`config.mk`:
```
export PLATFORM = ihp-sg13g2
export DESIGN_NAME = spdif_frame_tx
export DESIGN_NICKNAME = d
export VERILOG_FILES = /design/src/rtl/spdif_frame_tx.sv
export SDC_FILE = /design/constraint.sdc
export NUM_CORES = 1
export LEC_CHECK = 0
export ABC_AREA = 1
export BUFFER_PORTS_ARGS = -buffer_cell sg13g2_buf_1
export CORE_MARGIN = 24
export CORE_UTILIZATION = 35
export DETAILED_ROUTE_END_ITERATION = 6
export GPL_TIMING_DRIVEN = 0
export SLEW_MARGIN = 10
export SYNTH_ARGS = -nofsm -noshare
export SYNTH_HDL_FRONTEND = slang
export SYNTH_SLANG_ARGS = --single-unit
```
`constraint.sdc`:
```
create_clock -name clk -period 1.4 [get_ports clk]
set_clock_uncertainty 0.05 [all_clocks]
set_input_delay 0.14 -clock clk [delete_from_list [all_inputs] [get_ports clk]]
set_output_delay 0.14 -clock clk [all_outputs]
set_load 0.1 [all_outputs]
```
`src/rtl/spdif_frame_tx.sv`:
```
// spdif_frame_tx
// S/PDIF (IEC 60958) biphase-mark transmitter. It pulls one 20-bit sample per
// subframe from a standard (non-FWFT) FIFO and builds each 32-slot subframe on
// the fly: preamble, zero aux, audio LSB first, V, U, C and even parity P.
// Left and right subframes alternate. Channel status runs on a 192-frame block.
// One line cell is produced per clock, so each frame takes 128 clocks.
//
// Ports
//   clk          6.144 MHz cell clock
//   rst_n        asynchronous active-low reset
//   en           transmit enable; low holds the block idle
//   din          FIFO read data, valid the cycle after rd_en
//   empty        FIFO empty flag
//   rd_en        one-cycle FIFO read strobe (registered)
//   dout         biphase-mark line level (registered)
//   frame_start  pulse aligned with the first cell of every frame on dout
//   underrun     sticky missed-sample flag, cleared only by rst_n
module spdif_frame_tx #(
  parameter logic [31:0] CHAN_STATUS = 32'h0000_0004,
  parameter int          SAMPLE_W    = 20
) (
  input  logic                clk,
  input  logic                rst_n,
  input  logic                en,
  input  logic [SAMPLE_W-1:0] din,
  input  logic                empty,
  output logic                rd_en,
  output logic                dout,
  output logic                frame_start,
  output logic                underrun
);

  // Preamble cell patterns, first cell in the MSB, for a line level of 0
  // at the end of the previous subframe.
  localparam logic [7:0] PRE_B = 8'b1110_1000;
  localparam logic [7:0] PRE_M = 8'b1110_0010;
  localparam logic [7:0] PRE_W = 8'b1110_0100;

  // PRIME is the single cycle between enable and cell 0; it acts as the
  // fetch point for the very first left subframe.
  typedef enum logic [1:0] {
    ST_IDLE  = 2'd0,
    ST_PRIME = 2'd1,
    ST_RUN   = 2'd2
  } state_t;

  state_t              state_r;
  logic [6:0]          cell_cnt_r;
  logic [7:0]          frame_cnt_r;
  logic [SAMPLE_W-1:0] sample_r;
  logic                v_r;
  logic                fetch_ok_r;
  logic                par_r;
  logic                pol_r;
  logic                dout_r;
  logic                rd_en_r;
  logic                frame_start_r;
  logic                underrun_r;

  logic [4:0]          slot_s;
  logic                half_s;
  logic                cs_bit_s;
  logic [7:0]          pre_pat_s;
  logic [2:0]          pre_idx_s;
  logic                pre_bit_s;
  logic                pol_s;
  logic                slot_bit_s;
  logic                level_s;

  // Serial even-parity step; 'clear' restarts the accumulation at slot 4.
  function automatic logic par_step(input logic acc, input logic bit_in,
                                    input logic clear);
    logic res;
    if (clear) begin
      res = bit_in;
    end else begin
      res = acc ^ bit_in;
    end
    return res;
  endfunction

  // Decode the cell counter into the line level for the current cell.
  always_comb begin
    slot_s    = cell_cnt_r[5:1];
    half_s    = cell_cnt_r[0];
    pre_idx_s = 3'd7 - cell_cnt_r[2:0];

    if (frame_cnt_r < 8'd32) begin
      cs_bit_s = CHAN_STATUS[frame_cnt_r[4:0]];
    end else begin
      cs_bit_s = 1'b0;
    end

    if (cell_cnt_r[6]) begin
      pre_pat_s = PRE_W;
    end else if (frame_cnt_r == 8'd0) begin
      pre_pat_s = PRE_B;
    end else begin
      pre_pat_s = PRE_M;
    end
    pre_bit_s = pre_pat_s[pre_idx_s];

    // On the first preamble cell dout_r still holds the previous subframe's
    // final level; later preamble cells use the copy latched at that point.
    if (cell_cnt_r[5:0] == 6'd0) begin
      pol_s = dout_r;
    end else begin
      pol_s = pol_r;
    end

    if (slot_s < 5'd8) begin
      slot_bit_s = 1'b0;
    end else if (slot_s < 5'd28) begin
      slot_bit_s = sample_r[0];
    end else begin
      case (slot_s)
        5'd28:   slot_bit_s = v_r;
        5'd29:   slot_bit_s = 1'b0;
        5'd30:   slot_bit_s = cs_bit_s;
        5'd31:   slot_bit_s = par_r;
        default: slot_bit_s = 1'b0;
      endcase
    end

    if (slot_s < 5'd4) begin
      level_s = pre_bit_s ^ pol_s;
    end else if (!half_s) begin
      level_s = ~dout_r;
    end else begin
      level_s = dout_r ^ slot_bit_s;
    end
  end

  // Sequencer: counters, sample fetch/load, parity and registered outputs.
  always_ff @(posedge clk or negedge rst_n) begin
    if (!rst_n) begin
      state_r       <= ST_IDLE;
      cell_cnt_r    <= 7'd0;
      frame_cnt_r   <= 8'd0;
      sample_r      <= {SAMPLE_W{1'b0}};
      v_r           <= 1'b0;
      fetch_ok_r    <= 1'b0;
      par_r         <= 1'b0;
      pol_r         <= 1'b0;
      dout_r        <= 1'b0;
      rd_en_r       <= 1'b0;
      frame_start_r <= 1'b0;
      underrun_r    <= 1'b0;
    end else begin
      rd_en_r       <= 1'b0;
      frame_start_r <= 1'b0;
      if (!en) begin
        // Idle: everything back to frame 0 and any captured sample dropped.
        state_r     <= ST_IDLE;
        cell_cnt_r  <= 7'd0;
        frame_cnt_r <= 8'd0;
        sample_r    <= {SAMPLE_W{1'b0}};
        v_r         <= 1'b0;
        fetch_ok_r  <= 1'b0;
        par_r       <= 1'b0;
        pol_r       <= 1'b0;
        dout_r      <= 1'b0;
      end else begin
        case (state_r)
          ST_IDLE: begin
            state_r <= ST_PRIME;
          end
          ST_PRIME: begin
            rd_en_r    <= ~empty;
            fetch_ok_r <= ~empty;
            if (empty) begin
              underrun_r <= 1'b1;
            end else begin
              underrun_r <= underrun_r;
            end
            state_r <= ST_RUN;
          end
          ST_RUN: begin
            cell_cnt_r    <= cell_cnt_r + 7'd1;
            dout_r        <= level_s;
            frame_start_r <= (cell_cnt_r == 7'd0);

            if (cell_cnt_r == 7'd127) begin
              frame_cnt_r <= (frame_cnt_r == 8'd191) ? 8'd0 : frame_cnt_r + 8'd1;
            end else begin
              frame_cnt_r <= frame_cnt_r;
            end

            if (cell_cnt_r[5:0] == 6'd0) begin
              pol_r <= dout_r;
            end else begin
              pol_r <= pol_r;
            end

            // Last cell of a subframe is the fetch point for the next one.
            if (cell_cnt_r[5:0] == 6'd63) begin
              rd_en_r    <= ~empty;
              fetch_ok_r <= ~empty;
              if (empty) begin
                underrun_r <= 1'b1;
              end else begin
                underrun_r <= underrun_r;
              end
            end else begin
              fetch_ok_r <= fetch_ok_r;
            end

            // din is valid during cell 1 when a read was issued at cell 0.
            if (cell_cnt_r[5:0] == 6'd1) begin
              sample_r <= fetch_ok_r ? din : {SAMPLE_W{1'b0}};
              v_r      <= ~fetch_ok_r;
            end else if (half_s && (slot_s >= 5'd8) && (slot_s < 5'd28)) begin
              sample_r <= {1'b0, sample_r[SAMPLE_W-1:1]};
            end else begin
              sample_r <= sample_r;
            end

            if (half_s && (slot_s >= 5'd4) && (slot_s < 5'd31)) begin
              par_r <= par_step(par_r, slot_bit_s, slot_s == 5'd4);
            end else begin
              par_r <= par_r;
            end
          end
          default: begin
            state_r <= ST_IDLE;
          end
        endcase
      end
    end
  end

  assign rd_en       = rd_en_r;
  assign dout        = dout_r;
  assign frame_start = frame_start_r;
  assign underrun    = underrun_r;

endmodule

```
**Yosys cells after proc, flatten, opt, wreduce, memory -nomap -nowiden**

Memory sizes are Yosys's and may differ from the RTL's.
Cells that the tools add are included.

- Flip-flop bits (word level): 45
- Bits of input ports: 24
- ROM bits: 32
- Memories: 1
- Word-level logic and storage cells: 112
- Output and inout port bits: 4

Memories:

| name | depth | width | read ports | clocked after Yosys merged registers in | write ports | line | RTL |
|---|---|---|---|---|---|---|---|
| (no name shown) | 32 | 1 | 1 | 0 | 0 | 89 | `cs_bit_s = CHAN_STATUS[frame_cnt_r[4:0]];` |

- Order comparisons: 9
- Reductions and logical operators: 15
- Multiplexer cells: 47
- Bitwise logic cells: 6
- Equal/unequal tests: 19
- Add/subtract/negate cells: 3

Operators with widths:

| kind | number |
|---|---|
| $mux W20 | 5 |
| $mux W8 | 4 |
| $mux W1 | 27 |
| $eq A5 B5 Y1 const B | 3 |
| $mux W7 | 2 |
| $lt A5 B5 Y1 const B | 2 |
| $reduce_and A2 Y1 | 5 |
| $add A8 B1 Y8 const B | 1 |
| $eq A8 B8 Y1 const B | 1 |
| $logic_not A8 Y1 | 1 |
| $lt A8 B6 Y1 const B | 1 |
| $mux W4 | 2 |
| $ne A2 B1 Y1 const B | 4 |
| $add A7 B1 Y7 const B | 1 |
| $eq A7 B7 Y1 const B | 1 |
| $logic_not A7 Y1 | 1 |
| $eq A6 B1 Y1 const B | 1 |
| $eq A6 B6 Y1 const B | 1 |
| $logic_not A6 Y1 | 1 |
| $lt A5 B6 Y1 const B | 1 |
| $ne A3 B1 Y1 const B | 2 |
| $pmux W1 S2 | 3 |
| $pmux W2 S3 | 1 |
| $eq A5 B3 Y1 const B | 1 |
| other kinds (19) | 27 |

**Logic depth before layout (Yosys ltp)**

Gate-level depths: netlist of the first run.

- Depth in word-level cells: 11
- Mapped depth: 13
- Depth with buffers taken out: 13

**Least setup slack after synthesis of the first run**

No wires, ideal clock.

- Path type: reg-to-reg
- From: register dout_r (netlist: dout)
- To: register dout_r (netlist: dout)
- Data required time: 1.230 ns
- Setup slack: 0.263 ns
- Arrival: 0.968 ns
- Cell stages (with the launch flop): 9
- Setup time: 0.120 ns
- Path through: dfrbpq_1 inv_1 o21ai_1 inv_1 nand2_1 nand2_1 a21oi_1 nand2_1 nand2_1

- Cells in the longest elaborated chain, start to end: 5

RTL lines:

| item | line | RTL |
|---|---|---|
| from (decl) | 55 | `logic dout_r;` |
| from (signal assigned) | 180 | `dout_r <= level_s;` |
| $xor A1 B1 Y1, or another cell as far along | 130 | `level_s = dout_r ^ slot_bit_s;` |
| $mux W1 or $xor A1 B1 Y1 (tied branches) | 127, 126 |  |
| $mux W1 (*) | 125 | `if (slot_s < 5'd4) begin` |
| $mux W1 (*) | 164 | `case (state_r)` |
| $mux W1 (*) | 152 | `if (!en) begin` |

Every way passes the cells marked *; elsewhere a longest branch is shown, timed or not. The select of a mux whose other input is x is not followed.
A chain may end at the register's enable or synchronous reset.

**Worst setup path in the final report of the first run**

- From: register cell_cnt_r[5]
- To: register dout_r (netlist: dout)

- Cells in the longest elaborated chain, start to end: 9

RTL lines:

| item | line | RTL |
|---|---|---|
| from (decl) | 48 | `logic [6:0] cell_cnt_r;` |
| from (signal assigned) | 179 | `cell_cnt_r <= cell_cnt_r + 7'd1;` |
| $eq A5 B5 Y1 | 116 | `case (slot_s)` |
| $pmux W1 S3 | 116 |  |
| $mux W1 | 113 | `end else if (slot_s < 5'd28) begin` |
| $mux W1 | 111 | `if (slot_s < 5'd8) begin` |
| $xor A1 B1 Y1 | 130 |  |
| $mux W1 | 127 | `end else if (!half_s) begin` |
| $mux W1 (*) | 125 |  |
| $mux W1 (*) | 164 |  |
| $mux W1 (*) | 152 |  |

Marks and branches as above.

==> metrics.cfg, run 1 <==
[detailed_routing]
wl_metal2_mm=3.864
vias_per_cell=5.946
drc=0
vias=1974
drt_pre_antenna_iters=4
ant_nets=0
wl_metal4_microns=199
wl_metal3_mm=3.480
wirelength_mm=7.544
dr.first_iter.drc_count=100
wl_per_cell_microns=22.72

[final_layout]
syn_to_final_growth_pct=13.82
drive_gt1_share_pct=14.16
layout_commonest_cell=buf_1
mostFrequentLayoutCells=buf_1 (43), dfrbpq_1 (42), nor2_1 (39)
num-nets-final=355
fin_util_pct=42.16
diodes=0

[timing]
finalSetupViolCount=0
whs_ns=0.02665
fin_setup_tns_ns=0
worst_pin_slew_ns=0.4232
timing.final.crit_share_pct=91.26
hold_viol=0
timing.fmax_mhz=782.7
slew_violations=0
slew-limit-headroom_pct=83.12
rsz0062_at_grt=no
period_needed_ns=1.278
drv_fanout=0

[power_and_ir_drop]
p_leak_nw=415.9
ir_drop_mv=3.724
total_power_w=0.002814
p_per_area_nw_per_um2=605.5

[global_route]
grt.metal2_usage_pct=10.36
grt-busiest-layer=Metal2
antenna_found_initial=0
grt_pass1_wl_mm=12.21
grt_max_degree=9
grt_pass1_vias=2021
track_usage_pct=4.455
grtUsagemetal4_pct=0
use_metal3_pct=7.716
gr-total-overflow=0

[die]
die_area_sq_um=24340
die_h_microns=156
die_w_microns=156
ios=28
start_util_pct=37.04
rows=27
core_area_sq_um=11020
taps=0

[yosys]
yosysSeqAreaShare_pct=54.01
yosysWarnings=1
synth_top_area_share_pct=54.01
yosysTopAreaCell=dfrbpq_1
synth.distinct_cells=22
synth_nets=295
syn_area_per_cell_sq_um=15.06
synth_seq_cells=45
synth_cells=271
syn-cell-area_sq_um=4082
yosys-top-cells-area=dfrbpq_1 (54%), nor2_1 (6.9%), a21oi_1 (6.7%)

[clock_network]
clk_path_buf_depth=2
cts_root_buf=buf_4
clk_pin_slew_worst_paths_ns=0.05
clk_latency_ns=0.23
cts_tree=built
htreeDepth=3
clock-sinks=45
numCtsBuffers=9

[worst_setup_path]
ff2ff_path_depth=12
r2r-start=cell_cnt_r[5]$_DFFE_PN0P_
start_kind=flip-flop
cp.required_ns=1.46
cp_max_fo=4
criticalPathCategory=reg2reg
cp-end-kind=flip-flop
arrival_ns=1.34
rr_endpoint=dout$_DFFE_PN0P_
crit_path_start=cell_cnt_r[5]$_DFFE_PN0P_
crit_end=dout$_DFFE_PN0P_
r2r_setup_slack_ns=0.12

[job]
maxCapViolations=0

[place]
hpwl_mm=5.809
io_buffers=26
place.gp.congestion=0.4811

[worst_hold_path]
hold_class=in2reg

[status]
run_status=complete, no violations

## sequential cells by signal, summed over array words and instances, names as in the netlist
register / cells
cell_cnt_r: 7
dout: 1
fetch_ok_r: 1
frame_cnt_r: 8
frame_start: 1
par_r: 1
pol_r: 1
rd_en: 1
sample_r: 20
state_r: 2
underrun: 1
v_r: 1
## power breakdown
part	switching [W]	internal, W	total (W)
registers	0.0000564	0.00193	0.00198
clock network	0.000287	0.000243	0.000530
logic	0.000185	0.000117	0.000301
## metal layers
layer	up-vias	share of wire [%]
Metal1	1065	-
Metal2	879	51
Metal3	30	46
Metal4	0	2.6
Metal5	-	0
## cell usage after synthesis
library cell and instances:
a21o_1 2, nor3_1 12, a221oi_1 1, nor2_2 5
inv_1 26, a21oi_2 1, a22oi_1 20, nand3_1 12
nor2b_2 1, dfrbpq_1 45, nand2b_1 1, inv_2 7
nor4_1 3, buf_1 5, o21ai_1 9, nor2_1 39
and2_1 3, nor2b_1 4, a21oi_1 30, nand2_2 4
buf_2 5, nand2_1 36
## critical path, stage by stage, from the launching register on
cell      delay (ns)
dfrbpq_1        0.20
inv_2           0.03
nand2_2         0.07
nor2_2          0.10
buf_1           0.11
nand3_1         0.10
o21ai_1         0.14
inv_1           0.07
nand2_1         0.05
nand2_1         0.05
a21oi_1         0.08
nand2_1         0.06
nand2_1         0.03
## worst min path at each step
| stage | startpoint | endpoint | depth (start not counted) | slack, ns |
|---|---|---|---|---|
| CTS | din[19] | sample_r[19]$_DFFE_PN0P_ | 3 | 0.02 |
| global placement | state_r[1]$_DFFE_PN0P_ | state_r[0]$_DFFE_PN0P_ | 1 | 0.21 |
| floorplan | empty | rd_en$_DFF_PN0_ | 1 | 0.15 |
| detailed placement | state_r[1]$_DFFE_PN0P_ | state_r[0]$_DFFE_PN0P_ | 1 | 0.22 |
| global route | din[19] | sample_r[19]$_DFFE_PN0P_ | 3 | 0.01 |
| finish | din[19] | sample_r[19]$_DFFE_PN0P_ | 3 | 0.03 |
## repair_timing
| item | CTS | global route |
|---|---|---|
| endpoints found under the setup margin | 14 | 20 |
| hold endpoints to repair | 1 | 0 |
| hold buffers | 1 | 0 |
| setup buffers | 0 | 5 |
| gates resized for setup | 3 | 17 |
| pin swaps | 0 | 3 |
## logic make-up (layout without fill, tap and decap cells)
logic type             Yosys count  in the layout  share of synthesized area [%]
and+or+nand+nor                120            120                          23.96
AOI/OAI and AO/OA               63             63                          15.32
DFF                             45             45                          54.01
buffers and inverters           43            104                          6.712
## final cells by class
class / count / area (sq um)
clock inverters: 3 / 16.33
inverters: 33 / 199.6
fillers: 691 / 6376
multi-input cells: 183 / 1604
flip-flops and latches: 45 / 2210
plain buffers: 10 / 85.28
clock buffers: 9 / 130.6
repair buffers: 49 / 401.0
## metrics by stage
| stage | setup WS (ns) | area [sq um] | instances |
|---|---|---|---|
| floorplan | 0.2626 | 4082 | 271 |
| global placement | -0.1584 | 4271 | 297 |
| detailed placement | -0.03037 | 4394 | 314 |
| CTS | 0.002319 | 4563 | 327 |
| global route | 0.003299 | 4647 | 332 |
| finish | 0.1223 | 4647 | 332 |
(Power assumes the default switching activity.)
==> run 2: changes to the inputs <==
--- a/config.mk
+++ b/config.mk
@@ -7,6 +7,7 @@
 export LEC_CHECK = 0
 export ABC_AREA = 1
 export BUFFER_PORTS_ARGS = -buffer_cell sg13g2_buf_1
+export CORE_ASPECT_RATIO = 0.5
 export CORE_MARGIN = 24
 export CORE_UTILIZATION = 35
 export DETAILED_ROUTE_END_ITERATION = 6
==> run 2 against run 1 <==
Against the previous run:
- sequential cell count unchanged
- largest cell class unchanged
- largest power group unchanged
- count of clock-buffer cells in the layout unchanged
- fmax decreased by 2.1%
- critical path depth decreased by 2
- highest routed layer is now Metal5
==> metrics.cfg, run 2 (synthesis results as in run 1) <==
[status]
run_status=complete, no violations

[detailed_routing]
wl_per_cell_microns=22.69  ; -0.14%
vias=1999  ; +1.3%
vias_per_cell=5.985  ; +0.66%
wl_metal3_mm=3.131  ; -10%
ant_nets=0  ; unchanged
dr.first_iter.drc_count=94  ; -6.0%
wirelength_mm=7.579  ; +0.46%
wl_metal2_mm=4.310  ; +12%
drc=0  ; unchanged
wl_metal4_microns=133  ; -33%
drt_pre_antenna_iters=4  ; unchanged

[clock_network]
postCtsHoldBufs=0  ; -1
clock-sinks=45  ; unchanged
clk_latency_ns=0.17  ; -0.06 ns
clk_pin_slew_worst_paths_ns=0.03  ; -0.02 ns
clk_path_buf_depth=2  ; unchanged
htreeDepth=3  ; unchanged
cts_root_buf=buf_8
cts_tree=built
numCtsBuffers=9  ; unchanged

[worst_setup_path]
cp_max_fo=8  ; +4
arrival_ns=1.30  ; -0.04 ns
cp-end-kind=flip-flop
r2r_setup_slack_ns=0.09  ; -0.03 ns
criticalPathCategory=reg2reg
start_kind=flip-flop
ff2ff_path_depth=10  ; -2
r2r-start=cell_cnt_r[4]$_DFFE_PN0P_
rr_endpoint=sample_r[15]$_DFFE_PN0P_
cp.required_ns=1.39  ; -0.07 ns
crit_path_start=cell_cnt_r[4]$_DFFE_PN0P_

[final_layout]
drive_gt1_share_pct=14.07  ; -0.085 points
top_register=sample_r
diodes=0  ; unchanged
num-nets-final=357  ; +0.56%
largest_registers=sample_r x20, frame_cnt_r x8, cell_cnt_r x7
n_fill_cell=666  ; -3.6%
layout_commonest_cell=buf_1
largest_reg_flops=20  ; unchanged
mostFrequentLayoutCells=buf_1 (47), dfrbpq_1 (42), nor2_1 (38)
syn_to_final_growth_pct=16.18
fin_util_pct=43.26  ; +1.1 points

[power_and_ir_drop]
p_leak_nw=411.4  ; -1.1%
p_per_area_nw_per_um2=651.6  ; +7.6%
ir_drop_mv=4.556  ; +22%

[worst_hold_path]
hold_path_startpoint=empty
min_to=rd_en$_DFF_PN0_
hold_path_depth=2  ; -1
hold_class=in2reg

[timing]
drv_fanout=0  ; unchanged
finalSetupViolCount=0  ; unchanged
slew-limit-headroom_pct=82.94  ; -0.18 points
slew_violations=0  ; unchanged
setup_ws_ns=0.09440  ; -0.02795 ns
period_needed_ns=1.306  ; +0.02795 ns
worst_pin_slew_ns=0.4277  ; +0.004413 ns
hold_viol=0  ; unchanged
timing.final.crit_share_pct=93.26  ; +2.0 points
timing.fmax_mhz=765.9  ; -2.1%

[global_route]
gr-total-overflow=0  ; unchanged
antenna_found_initial=0  ; unchanged
grt_pass1_vias=2019  ; -0.099%
grt_pass1_wl_mm=12.18  ; -0.29%
track_usage_pct=4.205  ; -0.25 points
grt_max_degree=9  ; unchanged

[die]
die_h_microns=124.4  ; -20%
ios=28  ; unchanged
core_area_sq_um=10960  ; -0.54%
rows=19  ; -30%
die_w_microns=200.7  ; +29%
die_area_sq_um=24970  ; +2.6%
taps=0  ; unchanged
start_util_pct=37.24  ; +0.20 points

[place]
io_buffers=26  ; unchanged
hpwl_mm=5.803  ; -0.11%
place.gp.congestion=0.4532  ; -5.8%
pre_cts_ws_ns=-0.04884  ; -0.01846 ns

[job]
maxCapViolations=0  ; unchanged

[run 2: cell types whose count changed in the layout (fill, tap and decap cells not counted)]
cell	before	now
buf_8	0	10
inv_1	27	28
nor2b_1	4	3
nor2b_2	1	2
buf_1	43	47
nor2_1	39	38
buf_2	11	10
inv_4	1	0
nor2_2	5	6
buf_4	13	3
dlygate4sd3_1	1	0
[run 2: metal layers]
metal / track usage, % / vias to the layer above / share of wire (%)
Metal5: 0 / - / 0.053
Metal4: 0.07062 / 2 / 1.8
Metal3: 6.534 / 27 / 41
Metal2: 10.65 / 907 / 57
Metal1: - / 1063 / -
[run 2: worst max path at each step]
stage	to	slack, ns	depth (start not counted)
finish	sample_r[15]$_DFFE_PN0P_	0.09	10
global route	sample_r[15]$_DFFE_PN0P_	-0.004	10
CTS	sample_r[15]$_DFFE_PN0P_	0.02	9
detailed placement	sample_r[13]$_DFFE_PN0P_	-0.05	9
global placement	sample_r[18]$_DFFE_PN0P_	-0.13	1
floorplan	dout$_DFFE_PN0P_	0.26	8
[run 2: power by group]
part           internal (W)  switching (W)
clock network      0.000478       0.000317
registers           0.00193      0.0000557
logic              0.000118       0.000188
total               0.00253       0.000561
[run 2: timing repair]
action                     4_1_cts  5_1_grt
setup endpoints to repair       10       19
resized for setup                3       17
setup buffers                    0        7
pin swaps                        0        2
gates cloned                     0        0
[run 2: cell type report]
| type | count | area, sq um | area share, % |
|---|---|---|---|
| timing repair buffer | 51 | 415.5 | 8.761 |
| buffer | 10 | 83.46 | 1.760 |
| sequential | 45 | 2210 | 46.60 |
| clock inverter | 3 | 16.33 | 0.3443 |
| clock buffer | 9 | 212.3 | 4.476 |
| inverter | 33 | 194.1 | 4.093 |
| multi-input combinational | 183 | 1611 | 33.97 |
[run 2: critical path, cell delays in order, from the launching register on]
cell      delay [ns]
dfrbpq_2        0.20
inv_2           0.03
nand2_2         0.07
nor2_2          0.12
nand2_2         0.08
nor2b_2         0.10
nor2b_2         0.14
buf_2           0.10
buf_4           0.12
a22oi_1         0.07
a21oi_1         0.09
[run 2: stage by stage]
stage	hold slack, ns	std cells	TNS [ns]	total power, W	area [sq um]
after floorplan	0.1544	271	0	0.002185	4082
after global placement	0.2048	297	-5.714	0.002267	4271
after detailed placement	0.2147	315	-0.5296	0.002294	4402
after CTS	0.05484	327	0	0.003097	4636
after global routing	0.05873	334	-0.004066	0.003206	4743
final	0.06112	334	0	0.003090	4743
==> run 3: changes to the inputs <==
--- a/config.mk
+++ b/config.mk
@@ -5,7 +5,6 @@
 export SDC_FILE = /design/constraint.sdc
 export NUM_CORES = 1
 export LEC_CHECK = 0
-export ABC_AREA = 1
 export BUFFER_PORTS_ARGS = -buffer_cell sg13g2_buf_1
 export CORE_ASPECT_RATIO = 0.5
 export CORE_MARGIN = 24
==> run 3 against run 2 <==
Against the previous run:
- critical path depth increased by 1
- largest cell class unchanged
- global-route usage increased by 0.42 points
- critical path type unchanged
- setup slack got worse by 0.033 ns
- via count decreased by 0.30%
==> metrics.cfg, run 3 <==
[timing]
hold_viol=0  ; unchanged
worst_pin_slew_ns=0.4273  ; -0.0003779 ns
fin_setup_tns_ns=0  ; unchanged
finalSetupViolCount=0  ; unchanged
slew_violations=0  ; unchanged
rsz0062_at_grt=yes
slew-limit-headroom_pct=82.96  ; about the same
timing.fmax_mhz=746.8  ; -2.5%
period_needed_ns=1.339  ; +0.03341 ns
drv_fanout=0  ; unchanged
timing.final.crit_share_pct=95.64  ; +2.4 points

[clock_network]
clk_path_buf_depth=2  ; unchanged
clock-sinks=45  ; unchanged
cts_root_buf=buf_8
htreeDepth=3  ; unchanged
clk_pin_slew_worst_paths_ns=0.03  ; about the same
numCtsBuffers=9  ; unchanged
clk_latency_ns=0.17  ; about the same
postCtsHoldBufs=0  ; unchanged
cts_tree=built

[yosys]
yosysWarnings=1  ; unchanged
yosys-top-cells-area=dfrbpq_1 (54%), nor2_1 (6.8%), a21oi_1 (6.2%)
syn_area_per_cell_sq_um=17.07  ; +13%
synth_top_area_share_pct=54.03  ; about the same
synthFlopType=dfrbpq_1
synth.distinct_cells=32  ; +45%
synth_nets=263  ; -11%
synth_cells=239  ; -12%
syn-cell-area_sq_um=4081  ; about the same
synth_seq_cells=45  ; unchanged
yosysMostFrequentCell=dfrbpq_1
yosys-top-cells-count=dfrbpq_1 (45), nor2_1 (38), a21oi_1 (28)
yosysSeqAreaShare_pct=54.03  ; about the same
yosysTopAreaCell=dfrbpq_1

[die]
core_area_sq_um=10960  ; unchanged
start_util_pct=37.22  ; about the same
die_area_sq_um=24960  ; about the same
taps=0  ; unchanged
rows=19  ; unchanged
ios=28  ; unchanged
die_h_microns=124.4  ; about the same
die_w_microns=200.7  ; about the same

[power_and_ir_drop]
seqPwrFrac_pct=64.1  ; -0.3 points
p_leak_nw=406.3  ; -1.2%
p_int_w=0.002411  ; -4.7%
clockPowerShare_pct=27.5  ; +1.7 points
swShare_pct=17.41  ; -0.74 points
p_per_area_nw_per_um2=591.6  ; -9.2%
comb_power_share_pct=8.4  ; -1.5 points
p_switching_w=0.0005085  ; -9.3%
total_power_w=0.002920  ; -5.5%
ir_drop_mv=5.439  ; +19%

[global_route]
grt_pass1_vias=2057  ; +1.9%
antenna_found_initial=0  ; unchanged
track_usage_pct=4.628  ; +0.42 points
grt_max_degree=9  ; unchanged
grt_pass1_wl_mm=13.21  ; +8.5%
gr-total-overflow=0  ; unchanged

[worst_setup_path]
cp.required_ns=1.40  ; about the same
cp_common_cell=buf_8
cp-end-kind=flip-flop
path_buf_inv=6  ; +3
arrival_ns=1.34  ; +0.04 ns
crit_path_top_delay_cell=dfrbpq_1
cp_max_fo=8  ; unchanged
cp_top_family=buffers and inverters
start_kind=flip-flop
critPathMaxStageDelay_ns=0.18  ; -0.02 ns
criticalPathCategory=reg2reg
path_cells=buf_8 > buf_4 > nor2_2 > nand3_1 > buf_1 > and2_2 > buf_8 > buf_2 > buf_8 > a22oi_1 > a21oi_1

[detailed_routing]
vias=1993  ; -0.30%
wl_per_cell_microns=26.54  ; +17%
wl_metal4_microns=308  ; +130%
ant_nets=0  ; unchanged
vias_per_cell=6.388  ; +6.7%
wl_metal3_mm=3.287  ; +5.0%
top_layer_used=Metal4
dr.first_iter.drc_count=184  ; +96%
wl_metal2_mm=4.684  ; +8.7%
drc=0  ; unchanged
wirelength_mm=8.281  ; +9.3%
drt_pre_antenna_iters=4  ; unchanged

[worst_hold_path]
hold_class=in2reg

[job]
maxCapViolations=0  ; unchanged

[final_layout]
largest_registers=sample_r x20, frame_cnt_r x8, cell_cnt_r x7
drive_gt1_share_pct=16.67  ; +2.6 points
syn_to_final_growth_pct=20.94
n_fill_cell=645  ; -3.2%
layout_commonest_cell=buf_1
diodes=0  ; unchanged
num-nets-final=335  ; -6.2%
top_register=sample_r
multi_input_area_sq_um=1755  ; +8.9%
finish.instance_area_sq_um=4935  ; +4.1%
ff_latch_area_sq_um=2217  ; +0.33%
largest_reg_flops=20  ; unchanged
mostFrequentLayoutCells=buf_1 (52), dfrbpq_1 (38), nor2_1 (37)

[place]
place.gp.congestion=0.4586  ; +1.2%
placed_area_sq_um=4422  ; +0.45%
hpwl_mm=6.013  ; +3.6%
io_buffers=27  ; +3.8%

[status]
run_status=complete, no violations

[run 3: changes by cell type in the layout (fill, tap and decap cells not counted), moves of 5 or more]
cell	change
nor3_1	-7
inv_2	-8
buf_1	+5
xnor2_1	+6
nand2_1	-27
xor2_1	+7
nor2_2	-5
inv_1	-18
[run 3: per-stage QoR]
| stage | cells | hold WS (ns) | util [%] | setup WS, ns |
|---|---|---|---|---|
| after CTS | 307 | 0.05586 | 43.55 | 0.002394 |
| after floorplan | 239 | 0.1481 | - | 0.05523 |
| after global routing | 312 | 0.05507 | 45.02 | -0.03103 |
| final | 312 | 0.06562 | 45.02 | 0.06098 |
| after global placement | 266 | 0.2213 | 39.01 | -0.1238 |
| after detailed placement | 286 | 0.2245 | 40.33 | -0.3248 |
[run 3: area by class of cell]
| cell class | count | area share, % |
|---|---|---|
| Buffer | 13 | 2.941 |
| Clock buffer | 9 | 4.301 |
| Clock inverter | 3 | 0.3309 |
| Inverter | 7 | 0.7721 |
| Multi-Input combinational cell | 173 | 35.55 |
| Sequential cell | 45 | 44.93 |
| Timing Repair Buffer | 62 | 11.18 |
[run 3: metal layers]
layer / GRT usage (%) / vias to the layer above
Metal3: 6.702 / 60
Metal4: 0.07062 / 0
Metal2: 12.34 / 902
Metal1: - / 1031
Metal5: 0 / -
[run 3: path summary, 6_finish.rpt]
kind / from / endpoint / slack (ns) / depth (start not counted)
min in group asynchronous: rst_n / fetch_ok_r$_DFFE_PN0P_ / 0.39 / 3
min: empty / rd_en$_DFF_PN0_ / 0.07 / 2
min reg2reg: state_r[0]$_DFFE_PN0P_ / state_r[0]$_DFFE_PN0P_ / 0.23 / 1
max: cell_cnt_r[2]$_DFFE_PN0P_ / sample_r[3]$_DFFE_PN0P_ / 0.06 / 11
max reg2reg: cell_cnt_r[2]$_DFFE_PN0P_ / sample_r[3]$_DFFE_PN0P_ / 0.06 / 11
max in group asynchronous: rst_n / sample_r[18]$_DFFE_PN0P_ / 0.53 / 4
[run 3: cells by family after synthesis]
family	Yosys count	synth area share, %
simple gates	97	21.08
compound gates	61	14.92
flops	45	54.03
buf+inv	21	4.447
xor+xnor	13	4.625
mux	2	0.8895
[run 3: worst register-to-register path, stage by stage, from the launching register on]
cell      delay [ns]
dfrbpq_1        0.18
buf_8           0.08
buf_4           0.09
nor2_2          0.07
nand3_1         0.10
buf_1           0.09
and2_2          0.11
buf_8           0.09
buf_2           0.09
buf_8           0.09
a22oi_1         0.09
a21oi_1         0.08
[run 3: power groups by stage]
stage	sequential, W	combinational (W)	clock (W)
2_1_floorplan	0.00190	0.000108	0
3_3_place_gp	0.00188	0.000194	0
3_5_place_dp	0.00188	0.000214	0
4_1_cts	0.00187	0.000225	0.000819
5_1_grt	0.00187	0.000269	0.000872
6_report	0.00187	0.000245	0.000804
[run 3: repair_timing]
item,CTS,global route
setup buffers,9,6
setup endpoints to repair,28,30
pin swaps,7,5
resized for setup,16,29
